## config.mk

```make
export PLATFORM = ihp-sg13g2
export DESIGN_NAME = sonic_vc_pkt_adapter_fifo_flat
export DESIGN_NICKNAME = d
export VERILOG_FILES = /design/src/rtl/sonic_vc_pkt_adapter_fifo_if.sv /design/src/rtl/sonic_vc_pkt_adapter_fifo.sv /design/src/flat_wrapper.sv
export SDC_FILE = /design/constraint.sdc
export NUM_CORES = 2
export LEC_CHECK = 0
export ABC_AREA = 1
export BUFFER_PORTS_ARGS = -buffer_cell sg13g2_buf_2
export CAP_MARGIN = 0
export CORE_MARGIN = 20
export CORE_UTILIZATION = 40
export CTS_BUF_LIST = sg13g2_buf_8
export CTS_CLUSTER_DIAMETER = 80
export DETAILED_ROUTE_END_ITERATION = 16
export GPL_TIMING_DRIVEN = 0
export PLACE_DENSITY = 0.65
export SLEW_MARGIN = 15
export SYNTH_ARGS = -nofsm -noshare
export SYNTH_HDL_FRONTEND = slang
export SYNTH_SLANG_ARGS = --single-unit
```

## constraint.sdc

```tcl
create_clock -name clk -period 2 [get_ports clk]
set_clock_uncertainty 0.15 [all_clocks]
set_input_delay 0.2 -clock clk [delete_from_list [all_inputs] [get_ports clk]]
set_output_delay 0.2 -clock clk [all_outputs]
set_load 0.005 [all_outputs]
```

## src/rtl/sonic_vc_pkt_adapter_fifo_if.sv

```systemverilog
`default_nettype none
// ============================================================================
//  Module     : sonic_vc_pkt_adapter_fifo_if
//  Description: Valid/ready bus between the VC TX packet source, the adapter
//               FIFO and the PCS-side sink.
//               in_*  : write side (source -> FIFO)
//               out_* : read side  (FIFO -> sink)
//               slave modport  = FIFO view, master modport = source/sink view
//  Revision   : 1.0  initial release
// ============================================================================
interface sonic_vc_pkt_adapter_fifo_if #(
    parameter int DATA_WIDTH = 133
);
    logic                  in_valid;
    logic                  in_ready;
    logic [DATA_WIDTH-1:0] in_data;
    logic                  in_eop;
    logic                  out_valid;
    logic                  out_ready;
    logic [DATA_WIDTH-1:0] out_data;
    logic                  out_eop;

    modport slave (
        input  in_valid, in_data, in_eop, out_ready,
        output in_ready, out_valid, out_data, out_eop
    );

    modport master (
        output in_valid, in_data, in_eop, out_ready,
        input  in_ready, out_valid, out_data, out_eop
    );
endinterface
`default_nettype wire

```

## src/rtl/sonic_vc_pkt_adapter_fifo.sv

```systemverilog
`default_nettype none
// ============================================================================
//  Module     : sonic_vc_pkt_adapter_fifo
//  Description: Per-virtual-channel adapter FIFO with registered output,
//               almost-full/almost-empty flags, synchronous flush and an
//               optional store-and-forward packet mode that falls back to
//               cut-through when a packet does not fit.
//  Ports      : clk          - rising-edge clock
//               reset_n      - asynchronous active-low reset
//               flush        - synchronous clear of pointers/counters
//               bus          - valid/ready data bus (slave modport)
//               fill_level   - words held, 0..DEPTH (incl. word on output)
//               almost_full  - fill_level >= AF_THRESH
//               almost_empty - fill_level <= AE_THRESH
//  Revision   : 1.0  initial release
// ============================================================================
module sonic_vc_pkt_adapter_fifo #(
    parameter int DATA_WIDTH = 133,
    parameter int ADDR_WIDTH = 3,
    parameter int DEPTH      = 8,    // must equal 2**ADDR_WIDTH
    parameter int AF_THRESH  = 6,
    parameter int AE_THRESH  = 1,
    parameter int PKT_MODE   = 0
) (
    input  wire logic                    clk,
    input  wire logic                    reset_n,
    input  wire logic                    flush,
    sonic_vc_pkt_adapter_fifo_if.slave   bus,
    output logic [ADDR_WIDTH:0]          fill_level,
    output logic                         almost_full,
    output logic                         almost_empty
);

    localparam logic [ADDR_WIDTH:0] c_DEPTH = (ADDR_WIDTH+1)'(DEPTH);
    localparam logic [ADDR_WIDTH:0] c_AF    = (ADDR_WIDTH+1)'(AF_THRESH);
    localparam logic [ADDR_WIDTH:0] c_AE    = (ADDR_WIDTH+1)'(AE_THRESH);

    typedef enum logic [0:0] {
        S_HOLD = 1'b0,
        S_CUT  = 1'b1
    } state_t;

    logic [DATA_WIDTH:0]   r_mem [DEPTH];
    logic [ADDR_WIDTH-1:0] r_wr_addr;
    logic [ADDR_WIDTH-1:0] r_rd_addr;
    logic                  r_full;
    logic                  r_empty;
    logic [ADDR_WIDTH:0]   r_pkt_count;
    state_t                r_state;
    logic                  r_out_valid;
    logic [DATA_WIDTH-1:0] r_out_data;
    logic                  r_out_eop;

    logic                  w_in_ready;
    logic                  w_push;
    logic                  w_pop;
    logic [ADDR_WIDTH-1:0] w_wr_next;
    logic [ADDR_WIDTH-1:0] w_rd_next;
    logic [ADDR_WIDTH:0]   w_stored_after;
    logic [ADDR_WIDTH:0]   w_pkt_after;
    logic                  w_pkt_inc;
    logic                  w_pkt_dec;
    state_t                w_state_next;
    logic                  w_gate;
    logic                  w_ov_next;
    logic [DATA_WIDTH-1:0] w_od_next;
    logic                  w_oe_next;
    logic [DATA_WIDTH:0]   w_head;

    assign w_in_ready = !r_full && !flush;
    assign w_push     = bus.in_valid && w_in_ready;
    assign w_pop      = r_out_valid && bus.out_ready;
    assign w_wr_next  = r_wr_addr + ADDR_WIDTH'(1);
    assign w_rd_next  = r_rd_addr + ADDR_WIDTH'(1);

    assign fill_level   = r_full ? c_DEPTH : {1'b0, r_wr_addr - r_rd_addr};
    assign almost_full  = (fill_level >= c_AF);
    assign almost_empty = (fill_level <= c_AE);

    // Words already in the array that can feed the output register after this
    // edge; a word being written at this same edge is not yet readable.
    assign w_stored_after = fill_level - {ADDR_WIDTH'(0), w_pop};

    assign w_pkt_inc   = (PKT_MODE != 0) && w_push && bus.in_eop;
    assign w_pkt_dec   = (PKT_MODE != 0) && w_pop && r_out_eop;
    assign w_pkt_after = r_pkt_count - {ADDR_WIDTH'(0), w_pkt_dec};

    assign w_head = r_mem[w_pop ? w_rd_next : r_rd_addr];

    // Packet-mode FSM next state and output-register next values
    always_comb begin
        w_state_next = r_state;
        if (r_state == S_HOLD) begin
            // A full FIFO with no complete packet can only drain by cutting
            // through; otherwise source and sink would deadlock.
            if ((PKT_MODE != 0) && r_full && (r_pkt_count == '0))
                w_state_next = S_CUT;
        end else begin
            if (w_pop && r_out_eop)
                w_state_next = S_HOLD;
        end

        // Head word may be presented once its packet's EOP is stored.
        w_gate = (PKT_MODE == 0) || (w_state_next == S_CUT) || (w_pkt_after != '0);

        w_ov_next = r_out_valid;
        w_od_next = r_out_data;
        w_oe_next = r_out_eop;
        if (!r_out_valid || w_pop) begin
            if (w_stored_after != '0) begin
                w_ov_next = w_gate;
                w_od_next = w_head[DATA_WIDTH-1:0];
                w_oe_next = w_head[DATA_WIDTH];
            end else if (w_pop && w_push) begin
                // Single-word occupancy with push+pop: forward the incoming
                // word so continuous streaming has no bubble.
                w_ov_next = w_gate;
                w_od_next = bus.in_data;
                w_oe_next = bus.in_eop;
            end else begin
                w_ov_next = 1'b0;
            end
        end
    end

    always_ff @(posedge clk) begin
        if (w_push)
            r_mem[r_wr_addr] <= {bus.in_eop, bus.in_data};
    end

    always_ff @(posedge clk or negedge reset_n) begin
        if (!reset_n) begin
            r_wr_addr   <= '0;
            r_rd_addr   <= '0;
            r_full      <= 1'b0;
            r_empty     <= 1'b1;
            r_pkt_count <= '0;
            r_state     <= S_HOLD;
            r_out_valid <= 1'b0;
            r_out_data  <= '0;
            r_out_eop   <= 1'b0;
        end else if (flush) begin
            // Array contents and the output data register are left as-is.
            r_wr_addr   <= '0;
            r_rd_addr   <= '0;
            r_full      <= 1'b0;
            r_empty     <= 1'b1;
            r_pkt_count <= '0;
            r_state     <= S_HOLD;
            r_out_valid <= 1'b0;
        end else begin
            if (w_push)
                r_wr_addr <= w_wr_next;
            if (w_pop)
                r_rd_addr <= w_rd_next;

            if (w_push && !w_pop) begin
                r_empty <= 1'b0;
                r_full  <= (w_wr_next == r_rd_addr);
            end else if (w_pop && !w_push) begin
                r_full  <= 1'b0;
                r_empty <= (w_rd_next == r_wr_addr);
            end

            if (w_pkt_inc && !w_pkt_dec)
                r_pkt_count <= r_pkt_count + (ADDR_WIDTH+1)'(1);
            else if (w_pkt_dec && !w_pkt_inc)
                r_pkt_count <= r_pkt_count - (ADDR_WIDTH+1)'(1);

            r_state     <= w_state_next;
            r_out_valid <= w_ov_next;
            r_out_data  <= w_od_next;
            r_out_eop   <= w_oe_next;
        end
    end

    assign bus.in_ready  = w_in_ready;
    assign bus.out_valid = r_out_valid;
    assign bus.out_data  = r_out_data;
    assign bus.out_eop   = r_out_eop;

endmodule
`default_nettype wire

```

## src/flat_wrapper.sv

```systemverilog
// flat-port wrapper written by rule: the top's interface ports become plain ports
module sonic_vc_pkt_adapter_fifo_flat 
#(
    parameter int DATA_WIDTH = 133,
    parameter int ADDR_WIDTH = 3,
    parameter int DEPTH      = 8,                               
    parameter int AF_THRESH  = 6,
    parameter int AE_THRESH  = 1,
    parameter int PKT_MODE   = 0
)
  (clk, reset_n, flush, fill_level, almost_full, almost_empty, bus_in_valid, bus_in_data, bus_in_eop, bus_out_ready, bus_in_ready, bus_out_valid, bus_out_data, bus_out_eop);
  sonic_vc_pkt_adapter_fifo_if #(.DATA_WIDTH(DATA_WIDTH)) bus_i ();
  input  wire logic clk;
  input  wire logic reset_n;
  input  wire logic flush;
  output logic [ADDR_WIDTH:0] fill_level;
  output logic almost_full;
  output logic almost_empty;
  input wire logic [$bits(bus_i.in_valid)-1:0] bus_in_valid;
  input wire logic [$bits(bus_i.in_data)-1:0] bus_in_data;
  input wire logic [$bits(bus_i.in_eop)-1:0] bus_in_eop;
  input wire logic [$bits(bus_i.out_ready)-1:0] bus_out_ready;
  output wire logic [$bits(bus_i.in_ready)-1:0] bus_in_ready;
  output wire logic [$bits(bus_i.out_valid)-1:0] bus_out_valid;
  output wire logic [$bits(bus_i.out_data)-1:0] bus_out_data;
  output wire logic [$bits(bus_i.out_eop)-1:0] bus_out_eop;
  assign bus_i.in_valid = bus_in_valid;
  assign bus_i.in_data = bus_in_data;
  assign bus_i.in_eop = bus_in_eop;
  assign bus_i.out_ready = bus_out_ready;
  assign bus_in_ready = bus_i.in_ready;
  assign bus_out_valid = bus_i.out_valid;
  assign bus_out_data = bus_i.out_data;
  assign bus_out_eop = bus_i.out_eop;
  sonic_vc_pkt_adapter_fifo #(.DATA_WIDTH(DATA_WIDTH), .ADDR_WIDTH(ADDR_WIDTH), .DEPTH(DEPTH), .AF_THRESH(AF_THRESH), .AE_THRESH(AE_THRESH), .PKT_MODE(PKT_MODE)) u_core (.clk(clk), .reset_n(reset_n), .flush(flush), .bus(bus_i), .fill_level(fill_level), .almost_full(almost_full), .almost_empty(almost_empty));
endmodule
```

==> flow_results.org <==
** Worst setup path
- Source of the critical timing path :: bus_out_ready
- Startpoint of the worst-slack reg-to-reg timing path :: u_core.bus.out_valid$_DFFE_PN0P_
- The slowest stage of the critical path belongs to the cell dlygate4sd3_1.
- CP cell instances :: dlygate4sd3_1 -> buf_2 -> nand2_2 -> nor2b_2 -> buf_8 -> nand3_1 -> buf_2 -> nand2_2 -> buf_8 -> buf_16 -> buf_2 -> buf_8 -> buf_2 -> nand2b_1 -> nand3_1 -> nand3_1 -> nand3_1 -> a21oi_1
- The number of cells on the worst reg-to-reg path is 16.
- STA classifies the critical path endpoint as a register.
- Among cell families on the critical path, the largest total delay comes from buffers and inverters.
- For the worst setup path, the data required time is roughly 2.2 ns.
- Number of buffers and inverters on the critical path :: 9
- Worst endpoint data arrival time :: ~2.2 ns
- Setup slack, reg-to-reg :: approximately 0.030 ns
- The largest single stage delay on the critical path is around 0.34 ns.
- Crit. path cell count :: 18
- Of all nets on the critical path, the largest fanout is 8.
- Category of the critical setup timing path :: primary input to register
- The worst setup path is launched from a primary input.

** STA
- Subtracting the final worst setup slack from the clock period gives ~2.0 ns.
- For the pin with the worst max-slew slack, the measured transition is 0.460 ns.
- The final count of pins violating max slew was 0.
- Tightest slew margin relative to the limit :: approximately four fifths
- Setup repair after global routing missed its margin :: true
- Smallest hold slack :: 0.0819 ns
- For this run, the top clock speed supported by timing is about 0.5 GHz.
- The max-fanout violation count came to 1.
- Final number of setup-violating endpoints :: 0
- Worst-case setup margin in the final layout :: between 0.008 and 0.009 ns
- Final clock period utilization by the worst path :: between 90% and 100%
- Final hold violation count :: 0

** Route
- DRT Wirelength :: 288,000 um
- Number of DRC violations after detailed-routing iteration 0 :: about 2,700
- Once detail routing completed, the nets flagged for antenna violations numbered 0.
- After detailed routing, the average wire length per cell comes to 32.2 um.
- Count of unresolved DRC violations after routing :: 0
- Routed wire length on Metal4 :: about 12,000 um
- The first detailed-routing pass ran for 7 iterations.
- Vias :: 51,900
- In the final routing, the length of wire on Metal2 measures 147,000 um.
- After detailed routing, the Metal3 layer carries ~130,000 um of wire.
- Using the TritonRoute via totals, the vias-per-cell ratio works out to 5.81.

** Placement
- Post-detailed-placement half-perimeter wirelength :: between 200,000 and 250,000 um
- Placement Setup Slack :: -1.38 ns
- Port buffer count :: between 200 and 300
- Routability-driven placement finished with a final weighted congestion of approximately 0.52.
- Instance area after placement :: about 0.12 mm2

** Clock network
- The clock passes through at most 4 buffers.
- Number of H-tree levels :: 5
- After clock tree synthesis, the clock-pin slew on the worst setup and hold paths is around 0.030 ns.
- Clock Sink Count :: ~1,200
- Counting the buffers created by CTS gives 206.
- Cell at the root of the clock tree :: buf_8
- Worst-Skew Late Latency :: about 0.50 ns
- TritonCTS built the clock tree.

** Die
- Tapcells inserted :: 0
- The floorplan step defined a die boundary enclosing about 0.32 mm2.
- The initial utilization of the core area, before any placement, comes to 40.3%.
- After floorplanning, the core was divided into approximately 140 placement rows.
- Width of the die :: about 560 um
- Core area :: about 0.27 mm2
- Die Span Y :: roughly 560 um
- 281 I/O pins were placed.

** GRT
- Summed over all layers, the global routing overflow is 0.
- Global routing used a little under an eighth of the available tracks across all layers.
- The initial antenna violation count was 2.
- The number of global-route vias before repair is about 52,000.
- First-pass GRT wire length :: ~410,000 um
- Entering global routing, the biggest net connects 17 pins.

** Yosys
- Summed over all instances, the cell type with the most area after synthesis is dfrbpq_1.
- Top cell types by occurrence after synthesis :: dfrbpq_1 (1,214), nand2_1 (1,091), o21ai_1 (1,081), nand3_1 (1,073), nand2b_1 (919)
- Most instantiated flip-flop cell in the synthesis netlist :: dfrbpq_1
- Ranking of synthesized cells by area :: dfrbpq_1 (55%), o21ai_1 (9.0%), nand3_1 (8.9%)
- For this run, the register share of the synthesized area comes to a little over half.
- Synth unique cells :: 27
- Count of state elements after synthesis :: between 1,000 and 1,500
- Yosys instantiated no cell more often than dfrbpq_1.
- The synthesized design devotes to its leading area cell type between 50% and 60% of total area.
- Warnings, synthesis :: 1
- Synth Cell Area :: 0.109 mm2
- After technology mapping, the gate count stands at between 6,000 and 7,000.
- Average size of a mapped cell :: ~16 um2

** Outcome
- The checks that failed: fanout limit.
- The run finished, with violations left.

** Hold path
- HP Class :: primary input to asynchronous set/reset pin

** Final layout
- Layout cell share with drive strength beyond 1 :: around 15%
- Compared with the post-synthesis result, the final layout area differs by 21.4%.
- Cell area after layout :: 0.132 mm2
- The final layout contains 9,052 nets.

** Power
- Power per unit of standard cell area :: about 500 mW/mm2
- VDD sags by at most ~22,000 uV.
- In this run the static leakage power is 9310 nW.

** Job
- The tool flagged a number of max-cap violations equal to 0.
cell type report:
cell class	count	area, um2
timing repair buffer	952	9850
buffer	554	8100
fill	15900	138000
tie	1072	7780
sequential	1214	59500
antenna	1	5.44
multi-input combinational	4625	40300
inverter	288	1580
clock buffer	211	4980
clock inverter	11	109
kinds of logic after synthesis:
group,synth area share [%]
xor+xnor,0.107
compound gates,11.5
other cells,0.00666
buf+inv,8.50
flops,54.6
simple gates,25.3
path summary, 6_finish.rpt:
check                                                       end
setup reg to reg            u_core.bus.out_data[31]$_DFFE_PN0P_
hold reg to reg                   u_core.r_mem[1][77]$_DFFE_PP_
hold / removal              u_core.bus.out_data[40]$_DFFE_PN0P_
max in group asynchronous  u_core.bus.out_data[106]$_DFFE_PN0P_
setup / recovery            u_core.bus.out_data[31]$_DFFE_PN0P_
min in group clk                  u_core.r_mem[1][77]$_DFFE_PP_
per-layer routing:
| layer | GRT usage [%] | part of all wire [%] | vias up |
|---|---|---|---|
| Metal4 | 0.662 | 4.3 | 27 |
| Metal2 | 26.9 | 51 | 24100 |
| Metal1 | - | - | 26500 |
| Metal5 | 0 | 0.068 | - |
| Metal3 | 18.5 | 44 | 1295 |
power by group:
part,internal [mW],total (mW),switching [mW]
logic,5.36,12.4,7.02
registers,38.7,40.1,1.38
clock network,7.83,14.4,6.59
worst register-to-register path, delay by kind of cell, from the launching register on:
family | cells | stage delay, ns
compound gates | 1 | 0.08
buf+inv | 7 | 0.72
flops | 1 | 0.19
simple gates | 8 | 0.70
sequential cells by signal (all words and copies together), names as in the netlist:
signal and flops:
u_core.bus.out_eop 1, u_core.r_full 1, u_core.r_wr_addr 3, u_core.bus.out_valid 1
u_core.r_mem 1072, u_core.r_rd_addr 3, u_core.bus.out_data 133
repair_timing:
action,4_1_cts,5_1_grt
setup buffers,15,18
gates resized for setup,144,215
pin swaps,13,43
endpoints found under the hold margin,1214,0
hold buffers,137,0
setup endpoints to repair,1202,532
through the flow:
| stage | util (%) | power (mW) | instances | setup TNS [ns] |
|---|---|---|---|---|
| 6_report | 49.0 | 66.9 | 8928 | 0 |
| 5_1_grt | 49.0 | 69.4 | 8927 | -0.627 |
| 4_1_cts | 48.5 | 66.6 | 8905 | 0 |
| 3_5_place_dp | 45.5 | 52.1 | 8532 | -446.87 |
| 3_3_place_gp | 44.2 | 51.3 | 8034 | -202.54 |
| 2_1_floorplan | - | 46.9 | 7755 | 0 |
cells in the final DEF, fill, tap and decap left out, drive strengths merged, types with 5 or more instances in the layout:
cell            n
o21ai        1081
nor2          147
buf          1580
a21oi         274
dlygate4sd3   137
nand2        1099
nand3        1073
nand2b        931
dfrbpq       1214
xnor2           5
inv           299
tiehi        1072
No activity file was read; power rests on OpenSTA's default activity.
